## src/rtl/serial_subtractor_if.sv

```systemverilog
// ---------------------------------------------------------------------------
// serial_subtractor_if
//
// Bundles the operand-side and result-side valid/ready handshakes of the
// bit-serial subtractor. clk and rst are not part of the bundle; they stay
// plain ports on the subtractor itself.
//
//   Operand side (driven by the producer):
//     in_valid  - A, B and Bin are valid
//     in_ready  - subtractor is idle and will take the operands
//     A, B      - minuend / subtrahend, SIZE bits
//     Bin       - borrow-in
//
//   Result side (driven by the subtractor):
//     out_valid - D and flags are valid
//     out_ready - consumer takes the result
//     D         - difference modulo 2^SIZE
//     Bout      - borrow-out (unsigned A < B + Bin)
//     Z, N, V   - zero, negative, signed overflow
//
// Modports:
//   master - the producer/consumer environment around the subtractor
//   slave  - the subtractor
// ---------------------------------------------------------------------------
interface serial_subtractor_if #(
    parameter int SIZE = 4
);
    logic            in_valid;
    logic            in_ready;
    logic [SIZE-1:0] A;
    logic [SIZE-1:0] B;
    logic            Bin;

    logic            out_valid;
    logic            out_ready;
    logic [SIZE-1:0] D;
    logic            Bout;
    logic            Z;
    logic            N;
    logic            V;

    modport master (
        output in_valid,
        output A,
        output B,
        output Bin,
        output out_ready,
        input  in_ready,
        input  out_valid,
        input  D,
        input  Bout,
        input  Z,
        input  N,
        input  V
    );

    modport slave (
        input  in_valid,
        input  A,
        input  B,
        input  Bin,
        input  out_ready,
        output in_ready,
        output out_valid,
        output D,
        output Bout,
        output Z,
        output N,
        output V
    );
endinterface

```

## src/rtl/serial_subtractor.sv

```systemverilog
// ---------------------------------------------------------------------------
// serial_subtractor
//
// Bit-serial subtractor: D = A - B - Bin, one bit per clock, LSB first, with
// a single borrow flip-flop carried from bit to bit. Also reports borrow-out
// and zero / negative / signed-overflow flags for compare and branch logic.
//
// Ports:
//   clk  - sole clock, rising edge
//   rst  - synchronous, active-high reset; aborts any operation in flight
//   bus  - serial_subtractor_if.slave: operand handshake (in_valid/in_ready,
//          A, B, Bin) and result handshake (out_valid/out_ready, D, Bout,
//          Z, N, V)
//
// Flow:
//   IDLE  : in_ready=1. An in_valid edge loads the operand shift registers,
//           the borrow flip-flop (with Bin) and clears the bit counter.
//   SHIFT : SIZE cycles, one difference bit per cycle. The result and flags
//           are registered on the edge that processes the last bit.
//   DONE  : out_valid=1, result held until out_ready; then back to IDLE.
//
// Timing: result visible SIZE cycles after the accept edge; one operation
// per SIZE+2 cycles at best. in_ready and out_valid are never both high.
// ---------------------------------------------------------------------------
module serial_subtractor #(
    parameter int SIZE = 4
) (
    input  logic                clk,
    input  logic                rst,
    serial_subtractor_if.slave  bus
);

    // Counter must be able to hold SIZE so that SIZE=1 still gets one bit.
    localparam int CW = $clog2(SIZE + 1);

    typedef enum logic [1:0] {
        IDLE  = 2'd0,
        SHIFT = 2'd1,
        DONE  = 2'd2
    } state_t;

    state_t          state_q;
    state_t          state_d;

    logic [CW-1:0]   cnt_q;
    logic [SIZE-1:0] a_sr;
    logic [SIZE-1:0] b_sr;
    logic [SIZE-1:0] d_sr;
    logic            br_q;

    // Operand sign bits are kept aside because the shift registers no
    // longer hold them by the time the overflow flag is computed.
    logic            a_msb_q;
    logic            b_msb_q;

    logic [SIZE-1:0] d_q;
    logic            bout_q;
    logic            z_q;
    logic            n_q;
    logic            v_q;

    logic            in_ready_c;
    logic            out_valid_c;

    logic            a_bit;
    logic            b_bit;
    logic            d_bit;
    logic            br_next;
    logic            last_bit;
    logic [SIZE-1:0] d_next;

    // -----------------------------------------------------------------------
    // Full-subtractor bit slice.
    // -----------------------------------------------------------------------
    function automatic logic diff_bit(input logic a, input logic b,
                                      input logic br);
        return a ^ b ^ br;
    endfunction

    function automatic logic borrow_next(input logic a, input logic b,
                                         input logic br);
        return (~a & b) | (~a & br) | (b & br);
    endfunction

    // Insert the new difference bit at the MSB while the older bits move
    // toward the LSB. Written with shifts rather than a concatenation so
    // that SIZE=1 needs no zero-width slice.
    function automatic logic [SIZE-1:0] shift_in_msb(input logic [SIZE-1:0] v,
                                                     input logic bit_in);
        return (v >> 1) | (SIZE'(bit_in) << (SIZE - 1));
    endfunction

    assign a_bit    = a_sr[0];
    assign b_bit    = b_sr[0];
    assign d_bit    = diff_bit(a_bit, b_bit, br_q);
    assign br_next  = borrow_next(a_bit, b_bit, br_q);
    assign d_next   = shift_in_msb(d_sr, d_bit);
    assign last_bit = (cnt_q == CW'(SIZE - 1));

    // -----------------------------------------------------------------------
    // Control FSM: state register
    // -----------------------------------------------------------------------
    always_ff @(posedge clk) begin
        if (rst) begin
            state_q <= IDLE;
        end else begin
            state_q <= state_d;
        end
    end

    // -----------------------------------------------------------------------
    // Control FSM: next state and handshake outputs
    // -----------------------------------------------------------------------
    always_comb begin
        state_d     = state_q;
        in_ready_c  = 1'b0;
        out_valid_c = 1'b0;
        unique case (state_q)
            IDLE: begin
                in_ready_c = 1'b1;
                if (bus.in_valid) begin
                    state_d = SHIFT;
                end
            end
            SHIFT: begin
                if (last_bit) begin
                    state_d = DONE;
                end
            end
            DONE: begin
                out_valid_c = 1'b1;
                if (bus.out_ready) begin
                    state_d = IDLE;
                end
            end
            default: begin
                state_d = IDLE;
            end
        endcase
    end

    // -----------------------------------------------------------------------
    // Datapath: operand capture, bit-serial shift, result/flag registers.
    // Result registers load only on the last SHIFT edge, so they stay
    // stable through DONE stalls and after the handshake.
    // -----------------------------------------------------------------------
    always_ff @(posedge clk) begin
        if (rst) begin
            cnt_q   <= '0;
            a_sr    <= '0;
            b_sr    <= '0;
            d_sr    <= '0;
            br_q    <= 1'b0;
            a_msb_q <= 1'b0;
            b_msb_q <= 1'b0;
            d_q     <= '0;
            bout_q  <= 1'b0;
            z_q     <= 1'b0;
            n_q     <= 1'b0;
            v_q     <= 1'b0;
        end else begin
            unique case (state_q)
                IDLE: begin
                    if (bus.in_valid) begin
                        a_sr    <= bus.A;
                        b_sr    <= bus.B;
                        d_sr    <= '0;
                        br_q    <= bus.Bin;
                        cnt_q   <= '0;
                        a_msb_q <= bus.A[SIZE-1];
                        b_msb_q <= bus.B[SIZE-1];
                    end
                end
                SHIFT: begin
                    a_sr  <= a_sr >> 1;
                    b_sr  <= b_sr >> 1;
                    d_sr  <= d_next;
                    br_q  <= br_next;
                    cnt_q <= cnt_q + CW'(1);
                    if (last_bit) begin
                        d_q    <= d_next;
                        bout_q <= br_next;
                        z_q    <= (d_next == '0);
                        n_q    <= d_next[SIZE-1];
                        v_q    <= (a_msb_q ^ b_msb_q) & (a_msb_q ^ d_next[SIZE-1]);
                    end
                end
                default: begin
                end
            endcase
        end
    end

    assign bus.in_ready  = in_ready_c;
    assign bus.out_valid = out_valid_c;
    assign bus.D         = d_q;
    assign bus.Bout      = bout_q;
    assign bus.Z         = z_q;
    assign bus.N         = n_q;
    assign bus.V         = v_q;

endmodule
```

## src/flat_wrapper.sv

```systemverilog
// flat-port wrapper written by rule: the top's interface ports become plain ports
module serial_subtractor_flat 
#(
    parameter int SIZE = 4
)
  (clk, rst, bus_in_valid, bus_A, bus_B, bus_Bin, bus_out_ready, bus_in_ready, bus_out_valid, bus_D, bus_Bout, bus_Z, bus_N, bus_V);
  serial_subtractor_if #(.SIZE(SIZE)) bus_i ();
  input  logic clk;
  input  logic rst;
  input wire logic [$bits(bus_i.in_valid)-1:0] bus_in_valid;
  input wire logic [$bits(bus_i.A)-1:0] bus_A;
  input wire logic [$bits(bus_i.B)-1:0] bus_B;
  input wire logic [$bits(bus_i.Bin)-1:0] bus_Bin;
  input wire logic [$bits(bus_i.out_ready)-1:0] bus_out_ready;
  output wire logic [$bits(bus_i.in_ready)-1:0] bus_in_ready;
  output wire logic [$bits(bus_i.out_valid)-1:0] bus_out_valid;
  output wire logic [$bits(bus_i.D)-1:0] bus_D;
  output wire logic [$bits(bus_i.Bout)-1:0] bus_Bout;
  output wire logic [$bits(bus_i.Z)-1:0] bus_Z;
  output wire logic [$bits(bus_i.N)-1:0] bus_N;
  output wire logic [$bits(bus_i.V)-1:0] bus_V;
  assign bus_i.in_valid = bus_in_valid;
  assign bus_i.A = bus_A;
  assign bus_i.B = bus_B;
  assign bus_i.Bin = bus_Bin;
  assign bus_i.out_ready = bus_out_ready;
  assign bus_in_ready = bus_i.in_ready;
  assign bus_out_valid = bus_i.out_valid;
  assign bus_D = bus_i.D;
  assign bus_Bout = bus_i.Bout;
  assign bus_Z = bus_i.Z;
  assign bus_N = bus_i.N;
  assign bus_V = bus_i.V;
  serial_subtractor #(.SIZE(SIZE)) u_core (.clk(clk), .rst(rst), .bus(bus_i));
endmodule
```

## config.mk

```make
export PLATFORM = ihp-sg13g2
export DESIGN_NAME = serial_subtractor_flat
export DESIGN_NICKNAME = d
export VERILOG_FILES = /design/src/rtl/serial_subtractor_if.sv /design/src/rtl/serial_subtractor.sv /design/src/flat_wrapper.sv
export SDC_FILE = /design/constraint.sdc
export NUM_CORES = 1
export LEC_CHECK = 0
export ABC_AREA = 1
export BUFFER_PORTS_ARGS = -buffer_cell sg13g2_buf_2
export CORE_MARGIN = 20
export CORE_UTILIZATION = 30
export DETAILED_ROUTE_END_ITERATION = 8
export GPL_ROUTABILITY_DRIVEN = 0
export PLACE_DENSITY_LB_ADDON = 0.1
export SLEW_MARGIN = 20
export SYNTH_ARGS = -nofsm -noshare
export SYNTH_HDL_FRONTEND = slang
export SYNTH_SLANG_ARGS = --single-unit
```

## constraint.sdc

```tcl
create_clock -name clk -period 1.04 [get_ports clk]
set_input_delay 0.104 -clock clk [delete_from_list [all_inputs] [get_ports clk]]
set_output_delay 0.104 -clock clk [all_outputs]
set_load 0.1 [all_outputs]
```

==> reports/results.ini, run 1 <==
[floorplanning]
core_area_sq_um=7225
die_area_sq_um=16220
die_h_um=127.4
die_x_um=127.4
rows=22
start_util_pct=31.69
ios=23
taps=0

[logic_synthesis]
synth_simple_gate_area_share_pct=15.61
synth_compound_area_share_pct=19.65
ys_warn_count=1
synthCells=144
synth_cell_types=21
syn_area_sq_um=2290
synth_sequential_area_ratio_pct=55.63
synth_comb_area_leader=compound AO/OA/AOI/OAI gates
synth_seq_cells=26
syn-mean-instance-area_sq_um=15.90
synth_xor_area_share_pct=1.268
yosys-mux-area-fraction_pct=0

[detailed_routing]
drt_iter0_markers=32
vias_per_cell=5.136
metal2_length_um=2318
wl_metal4_um=59
vias=1017
first_pass_iters=4
metal3_wirelength_um=1747
wl_um=4125
drc=0
routedWlPerCell_um=20.83
antenna_left=0

[hold_path]
hold_end=u_core.a_msb_q
min_from=rst
hold_path_depth=2
hold_class=input port to flop

[layout]
nets=211
num_antenna_cells=0
area_growth_pct=19.97
drive_above_1_share_pct=19.19
layout_common_cells=29 x a21oi_1, 26 x tiehi, 25 x dfrbpq_1
fin_util_pct=38.02
final_common_cell=a21oi_1

[critical_path]
path_cells=nand3_1 > nor2b_2 > buf_1 > o21ai_1 > nand2_1 > a21oi_1
critPathKind=flop to flop
path_max_fanout=7
startpoint_type=flop
worst-path-buf-inv=1
crit_required_ps=1120
r2r_start=u_core.cnt_q[0]
critical_path.top_delay_family=simple AND/OR/NAND/NOR gates
cpMaxStageDelayCell=dfrbpq_1
regToRegSetupSlack_ps=100
arrival_ps=1020
reg2reg_depth=6
worst_setup_path_end_kind=flop
reg2reg_to=u_core.bus.V
cpPeakStageDelay_ps=210
crit_start=u_core.cnt_q[0]

[pwr]
netSwitchingFraction_pct=17.56
p_seq_share_pct=71.2
p_switching_mw=0.3529
power_frac_comb_pct=8.9
ir_worst_vdd_uv=3050
power_mw=2.010
p_leak_nw=281.8
power_density_nw_per_um2=731.8
p_clk_share_pct=19.9
internal_power_mw=1.657

[clocking]
cts_resized=0
clk_latency_ps=200
clkTransAtPathRegs_ps=50
tritoncts=done
numCtsBuffers=5
cts_max_level=2
hold_buffers=0
cts_root_buffer=buf_4
cts_setup_buffers=0
cts_buffer_depth=2
cts_sinks=26

[sta]
hold_viol_final=0
maxSlewViolCount=0
worst_slew_pin_slew_ps=215.7
rsz0062_at_grt=true
clock_skew_ps=4.541
setup_viol=0
period_share_pct=90.34
period_minus_slack_ps=939.6
slew_headroom_pct=91.40
fmax_mhz=1064
holdWs_ps=71.03
drv_fanout=0
setup_tns_ps=0

[global_route]
antenna_found_initial=0
grt_pass1_vias=1071
grt_max_degree=9
grt.total_usage_pct=3.736
grt_pass1_wl_um=6573
grt.overflow.total=0

[run]
drv_cap=0

[placement]
hpwl_um=3247
io_buffers=22

[status]
status=finished, final reports clean

## worst max-delay path by stage
stage,endpoint,slack [ps],depth (start not counted)
6_report,u_core.bus.V,100,6
5_1_grt,u_core.bus.D[1],-8,5
4_1_cts,u_core.b_sr[2],50,7
3_5_place_dp,u_core.b_sr[2],80,7
3_3_place_gp,u_core.b_sr[2],90,7
2_1_floorplan,u_core.a_msb_q,30,4
## synthesized netlist by cell type, drive strengths merged
library cell / instances / area [sq um]
a21oi: 29 / 263.1
dfrbpq: 26 / 1274
nand2: 18 / 130.6
o21ai: 17 / 154.2
inv: 14 / 79.83
nor2: 9 / 68.95
nor2b: 9 / 85.28
buf: 8 / 92.53
nand3: 4 / 36.29
a22oi: 3 / 32.55
nand2b: 2 / 18.14
xnor2: 2 / 29.03
and2: 1 / 9.072
nor3: 1 / 9.072
tiehi: 1 / 7.258
## layout make-up
class / instances / area (sq um)
fillers: 505 / 4478
clock buffers: 5 / 72.58
inverters: 14 / 79.83
tie cells: 26 / 188.7
repair buffers: 30 / 275.8
multi-input cells: 95 / 843.7
clock inverters: 2 / 10.89
flip-flops and latches: 26 / 1276
## power by group through the flow
stage	logic (mW)	clock network, mW	registers, mW
after detailed placement	0.177	0	1.45
after CTS	0.178	0.419	1.43
final	0.179	0.400	1.43
after global routing	0.200	0.453	1.43
after global placement	0.176	0	1.45
after floorplan	0.129	0	1.44
## worst reg2reg max path, stage by stage, from the launching register on
cell	delay [ps]
dfrbpq_1	210
nand3_1	140
nor2b_2	170
buf_1	140
o21ai_1	60
nand2_1	50
a21oi_1	60
## routing by layer
| layer | up-vias | track usage (%) | part of all wire (%) |
|---|---|---|---|
| Metal5 | - | 0 | 0 |
| Metal4 | 0 | 0 | 1.4 |
| Metal3 | 13 | 5.709 | 42 |
| Metal2 | 426 | 9.741 | 56 |
| Metal1 | 578 | - | - |
## through the flow
step	std cells	area, sq um	worst slack (ps)
after global placement	191	2654	92.95
after detailed placement	191	2654	82.90
after floorplan	169	2478	28.54
after global routing	198	2747	-8.388
final	198	2747	100.4
after CTS	198	2738	53.84
## flip-flops by register name, indices dropped and copies added, names as in the netlist
signal           count
u_core.bus.Z         1
u_core.bus.V         1
u_core.cnt_q         3
u_core.bus.Bout      1
u_core.br_q          1
u_core.d_sr          3
u_core.a_sr          4
u_core.a_msb_q       1
u_core.b_sr          4
u_core.bus.D         4
u_core.state_q       2
u_core.b_msb_q       1
## kinds of logic (layout without fill, tap and decap cells)
| family | count (synthesis) | after routing |
|---|---|---|
| buf+inv | 22 | 51 |
| compound gates | 49 | 49 |
| xor+xnor | 2 | 2 |
| simple gates | 44 | 44 |
| flops | 26 | 26 |
| other cells | 1 | 26 |
No activity file was read; power rests on OpenSTA's default activity.
==> run 2, diff against run 1 <==
==> constraint.sdc (replaced) <==
create_clock -name clk -period 1.04 [get_ports clk]
set_input_delay 0.104 -clock clk [delete_from_list [all_inputs] [get_ports clk]]
set_output_delay 0.104 -clock clk [all_outputs]
set_load 0.05 [all_outputs]
==> run 2 against run 1 <==
  * Clock-buffer cell count unchanged
  * First-iteration DRC count up 22%
  * Die area unchanged
  * Maximum frequency down 0.45%
  * Sequential power about the same
  * Combinational power down 6%
  * Register-to-register slack about the same
  * Critical endpoint unchanged
==> reports/results.ini, run 2 (synthesis gave the netlist of run 1 again) <==
[placement]
io_buffers=22  ; unchanged
pre_cts_ws_ps=100.3  ; +17.39 ps
postPlaceCellArea_sq_um=2654  ; unchanged
hpwl_um=3275  ; +0.86%
placed_cells=192  ; +0.52%

[pwr]
p_switching_mw=0.3348  ; -5.1%
power_mw=1.990  ; -1.0%
power_density_nw_per_um2=726.8  ; -0.68%
ir_worst_vdd_uv=7496  ; +150%
netSwitchingFraction_pct=16.82  ; -0.73 points
p_clk_share_pct=19.7  ; -0.2 points
p_leak_nw=284.2  ; +0.84%
power_frac_comb_pct=8.5  ; -0.4 points
internal_power_mw=1.655  ; -0.12%
p_seq_share_pct=71.8  ; +0.6 points

[critical_path]
critPathKind=flop to flop
crit_required_ps=1110  ; about the same
worst_setup_path_end_kind=flop
path_max_fanout=5  ; -2
arrival_ps=1010  ; about the same
startpoint_type=flop

[global_route]
grt.overflow.total=0  ; unchanged
antenna_found_initial=0  ; unchanged
grt_pass1_wl_um=6321  ; -3.8%
grt.total_usage_pct=3.621  ; -0.11 points
grt_pass1_vias=1034  ; -3.5%
grt_max_degree=9  ; unchanged

[layout]
nets=212  ; +0.47%
area_growth_pct=19.57
fin_util_pct=37.90  ; -0.13 points
drive_above_1_share_pct=17.09  ; -2.1 points
final_common_cell=a21oi_1
final_area_sq_um=2738  ; -0.33%
num_antenna_cells=0  ; unchanged
layout_common_cells=29 x a21oi_1, 26 x dfrbpq_1, 26 x tiehi
fillers=495  ; -2.0%
fin_cells=199  ; +0.51%
multi_input_area_sq_um=836.4  ; -0.86%
seq_area_sq_um=1274  ; -0.14%

[hold_path]
hold_class=input port to flop

[sta]
maxSlewViolCount=0  ; unchanged
setup_tns_ps=0  ; unchanged
drv_fanout=0  ; unchanged
hold_viol_final=0  ; unchanged
holdWs_ps=79.88  ; +8.849 ps
rsz0062_at_grt=false
worst_slew_pin_slew_ps=140.2  ; -75.51 ps
period_minus_slack_ps=943.8  ; +4.231 ps
fin_ws_ps=96.20  ; -4.231 ps
slew_headroom_pct=94.41  ; +3.0 points
period_share_pct=90.75  ; +0.41 points
fmax_mhz=1060  ; -0.45%
setup_viol=0  ; unchanged
clock_skew_ps=2.429  ; -2.112 ps

[floorplanning]
rows=22  ; unchanged
core_area_sq_um=7225  ; unchanged
taps=0  ; unchanged
die_area_sq_um=16220  ; unchanged
ios=23  ; unchanged
start_util_pct=31.69  ; unchanged
die_x_um=127.4  ; unchanged
die_h_um=127.4  ; unchanged

[detailed_routing]
vias_per_cell=5.065  ; -1.4%
drc=0  ; unchanged
first_pass_iters=4  ; unchanged
vias=1008  ; -0.88%
antenna_left=0  ; unchanged
wl_um=3970  ; -3.8%
drt_iter0_markers=39  ; +22%
routedWlPerCell_um=19.95  ; -4.2%

[clocking]
cts_setup_buffers=0  ; unchanged
hold_buffers=0  ; unchanged
clkTransAtPathRegs_ps=50  ; about the same
cts_buffer_depth=2  ; unchanged
cts_sinks=26  ; unchanged
tritoncts=done
cts_max_level=2  ; unchanged
clk_latency_ps=190  ; about the same
cts_root_buffer=buf_4
cts_resized=0  ; unchanged
numCtsBuffers=5  ; unchanged

[status]
status=finished, final reports clean

[run]
drv_cap=0  ; unchanged

==> run 2: cell count changes in the layout (fill, tap and decap cells not counted) <==
cell      change
dfrbpq_1      +1
buf_1         +2
nor2_2        -2
dfrbpq_2      -1
nor2_1        +2
buf_4         -1
==> run 2: power groups by stage <==
stage	clock network (mW)	registers (mW)	logic [mW]
6_report	0.393	1.43	0.169
3_3_place_gp	0	1.45	0.167
5_1_grt	0.443	1.43	0.190
3_5_place_dp	0	1.45	0.169
2_1_floorplan	0	1.44	0.123
4_1_cts	0.413	1.43	0.170
==> run 2: final cells by class <==
type                    count  area share [%]
flip-flops and latches     26           46.52
tie cells                  26           6.892
repair buffers             31           10.07
multi-input cells          95           30.55
inverters                  14           2.916
clock inverters             2          0.3976
clock buffers               5           2.651
==> run 2: worst paths after layout <==
path,slack (ps),end,cells after the start,startpoint
worst max-delay path,100,u_core.bus.V,6,u_core.state_q[0]
worst min-delay path,80,u_core.a_sr[3],2,rst
worst min register to register,290,u_core.bus.D[1],2,u_core.bus.D[1]
worst max register to register,100,u_core.bus.V,6,u_core.state_q[0]
==> run 2: critical path: stages (launching register included) <==
cell and delay (ps):
dfrbpq_1 230, inv_1 60, nor2_2 70, nor2b_2 160, buf_1 150, o21ai_1 80, a21oi_1 80
==> run 2: layer usage <==
metal | vias to the layer above | wire, um | global-route usage (%)
Metal3 | 8 | 1676 | 5.553
Metal5 | - | 0 | 0
Metal2 | 420 | 2276 | 9.417
Metal4 | 0 | 17 | 0
Metal1 | 580 | - | -
==> run 3, diff against run 2 <==
--- a/config.mk
+++ b/config.mk
@@ -5,8 +5,8 @@
 export SDC_FILE = /design/constraint.sdc
 export NUM_CORES = 1
 export LEC_CHECK = 0
-export ABC_AREA = 1
 export BUFFER_PORTS_ARGS = -buffer_cell sg13g2_buf_2
+export CORE_ASPECT_RATIO = 0.5
 export CORE_MARGIN = 20
 export CORE_UTILIZATION = 30
 export DETAILED_ROUTE_END_ITERATION = 8
==> run 3 against run 2 <==
  * Register-to-register slack hardly changed
  * Worst hold slack got worse by 13 ps
  * Power increased by 1.7%
  * Sequential cell count unchanged
  * Clock power up 5%
  * Die area grew 7.6%
  * Sequential share of layout area down 2.4 points
  * Clock-buffer cell count is the same
  * Routed wire length rose by 9.0%
  * Sequential power hardly changed
==> reports/results.ini, run 3 <==
[status]
status=finished, final reports clean

[clocking]
cts_buffer_depth=2  ; unchanged
clkTransAtPathRegs_ps=50  ; about the same
cts_max_level=2  ; unchanged
cts_sinks=26  ; unchanged
clk_latency_ps=200  ; about the same
cts_root_buffer=buf_4
cts_resized=0  ; unchanged
tritoncts=done
hold_buffers=0  ; unchanged
numCtsBuffers=5  ; unchanged
cts_setup_buffers=0  ; unchanged

[pwr]
power_density_nw_per_um2=701.4  ; -3.5%
ir_worst_vdd_uv=5724  ; -24%
p_leak_nw=310.6  ; +9.3%

[detailed_routing]
antenna_left=0  ; unchanged
drc=0  ; unchanged
vias_per_cell=5.166  ; +2.0%
first_pass_iters=4  ; unchanged
metal2_length_um=2207  ; -3.0%
wl_metal4_um=54  ; +220%
drt_iter0_markers=30  ; -23%
routedWlPerCell_um=21.74  ; +9.0%
metal3_wirelength_um=2063  ; +23%
wl_um=4326  ; +9.0%
top_layer=Metal4
vias=1028  ; +2.0%

[global_route]
grt_max_degree=9  ; unchanged
grt.overflow.total=0  ; unchanged
grt.total_usage_pct=3.614  ; -0.0073 points
grt_pass1_vias=1181  ; +14%
antenna_found_initial=0  ; unchanged
grt_pass1_wl_um=7063  ; +12%

[floorplanning]
ios=23  ; unchanged
die_h_um=104.0  ; -18%
rows=16  ; -27%
start_util_pct=31.79  ; +0.098 points
die_area_sq_um=17460  ; +7.6%
taps=0  ; unchanged
die_x_um=167.9  ; +32%
core_area_sq_um=7722  ; +6.9%

[critical_path]
path_max_fanout=7  ; +2
critPathKind=flop to output port
crit_required_ps=940  ; -170 ps
arrival_ps=860  ; -150 ps
worst_setup_path_end_kind=output port
startpoint_type=flop

[logic_synthesis]
synth_compound_area_share_pct=10.71  ; -8.9 points
synth_simple_gate_area_share_pct=22.32  ; +6.7 points
synth_top_area_share_pct=51.89  ; -3.7 points
synth_sequential_area_ratio_pct=51.89  ; -3.7 points
synth_cell_types=26  ; +24%
synth.most_common_cell=dfrbpq_1
syn_area_sq_um=2455  ; +7.2%
yosys.area.top_type=dfrbpq_1
synth_seq_cells=26  ; unchanged
yosys-mux-area-fraction_pct=7.835  ; +7.8 points
synth_xor_area_share_pct=1.183  ; -0.085 points
synth_flop_cell=dfrbpq_1
synthCells=142  ; -1.4%
synth.top_cells.by_count=26 x dfrbpq_1, 24 x nor2_1, 13 x nand2_1, 9 x a21oi_1
syn-mean-instance-area_sq_um=17.29  ; +8.7%
ys_top_cells_by_area=dfrbpq_1 52%, nor2_1 7.1%, mux2_2 4.9%
ys_warn_count=1  ; unchanged
synth_comb_area_leader=simple AND/OR/NAND/NOR gates

[layout]
seq_area_sq_um=1274  ; unchanged
drive_above_1_share_pct=20.60  ; +3.5 points
multi_input_area_sq_um=1032  ; +23%
area_growth_pct=17.52
fillers=510  ; +3.0%
num_antenna_cells=0  ; unchanged
layout_common_cells=26 x dfrbpq_1, 26 x tiehi, 24 x nor2_1, 24 x buf_2, 13 x nand2_1
nets=212  ; unchanged
final_area_sq_um=2885  ; +5.4%

[sta]
clock_skew_ps=4.253  ; +1.824 ps
period_share_pct=92.32  ; +1.6 points
rsz0062_at_grt=false
fmax_mhz=1042  ; -1.7%
period_minus_slack_ps=960.1  ; +16.31 ps
setup_tns_ps=0  ; unchanged
hold_viol_final=0  ; unchanged
maxSlewViolCount=0  ; unchanged
worst_slew_pin_slew_ps=211.3  ; +71.13 ps
slew_headroom_pct=91.57  ; -2.8 points
setup_viol=0  ; unchanged
drv_fanout=0  ; unchanged

[placement]
hpwl_um=3384  ; +3.3%
postPlaceCellArea_sq_um=2800  ; +5.5%
io_buffers=22  ; unchanged

[run]
drv_cap=0  ; unchanged

[hold_path]
hold_class=input port to flop

==> run 3: changes by cell type after synthesis, moves of 5 or more <==
cell / before / now
a21oi_1: 29 / 9
inv_1: 12 / 3
mux2_2: 0 / 6
nand2_1: 18 / 13
nor2_1: 8 / 24
nor3_1: 1 / 7
o21ai_1: 17 / 7
==> run 3: area by class of cell <==
class / count / share of cell area [%]
tie cells: 26 / 6.541
multi-input cells: 104 / 35.79
repair buffers: 33 / 10.06
flip-flops and latches: 26 / 44.15
clock buffers: 5 / 2.516
inverters: 3 / 0.5660
clock inverters: 2 / 0.3774
==> run 3: metrics by stage <==
stage	utilization, %	setup slack [ps]	power [mW]	std cells	hold WS (ps)
after floorplan	-	73.23	1.583	167	243.8
after global placement	36.25	94.69	1.630	192	283.2
after detailed placement	36.25	104.5	1.631	192	277.5
after CTS	37.34	62.10	2.047	199	59.01
after global routing	37.36	3.854	2.111	199	53.63
final	37.36	79.89	2.023	199	66.51
==> run 3: worst max-delay path, cell delays in order (launching register included) <==
cell      delay (ps)
dfrbpq_1         220
buf_2            140
nor2b_1          140
buf_2            170
==> run 3: routing by layer <==
layer / track usage (%) / vias to the layer above
Metal5: 0 / -
Metal4: 0 / 0
Metal3: 6.404 / 12
Metal2: 8.278 / 434
Metal1: - / 582
==> run 3: cells by family after synthesis <==
logic type,count (synthesis)
other cells,1
xor+xnor,2
simple gates,66
buf+inv,11
flops,26
mux,10
compound gates,26
==> run 3: final timing paths <==
check	from	endpoint	slack, ps	cells past startpoint
setup / recovery	u_core.state_q[1]	bus_out_valid	80	3
hold / removal	rst	u_core.a_sr[1]	70	2
hold reg to reg	u_core.bus.D[0]	u_core.bus.D[0]	300	2
setup reg to reg	u_core.state_q[1]	u_core.bus.Z	100	4
==> run 3: power by group <==
part	switching (mW)	internal (mW)	total, mW
Clock	0.227	0.184	0.411
Combinational	0.0999	0.0960	0.196
Sequential	0.0199	1.40	1.42
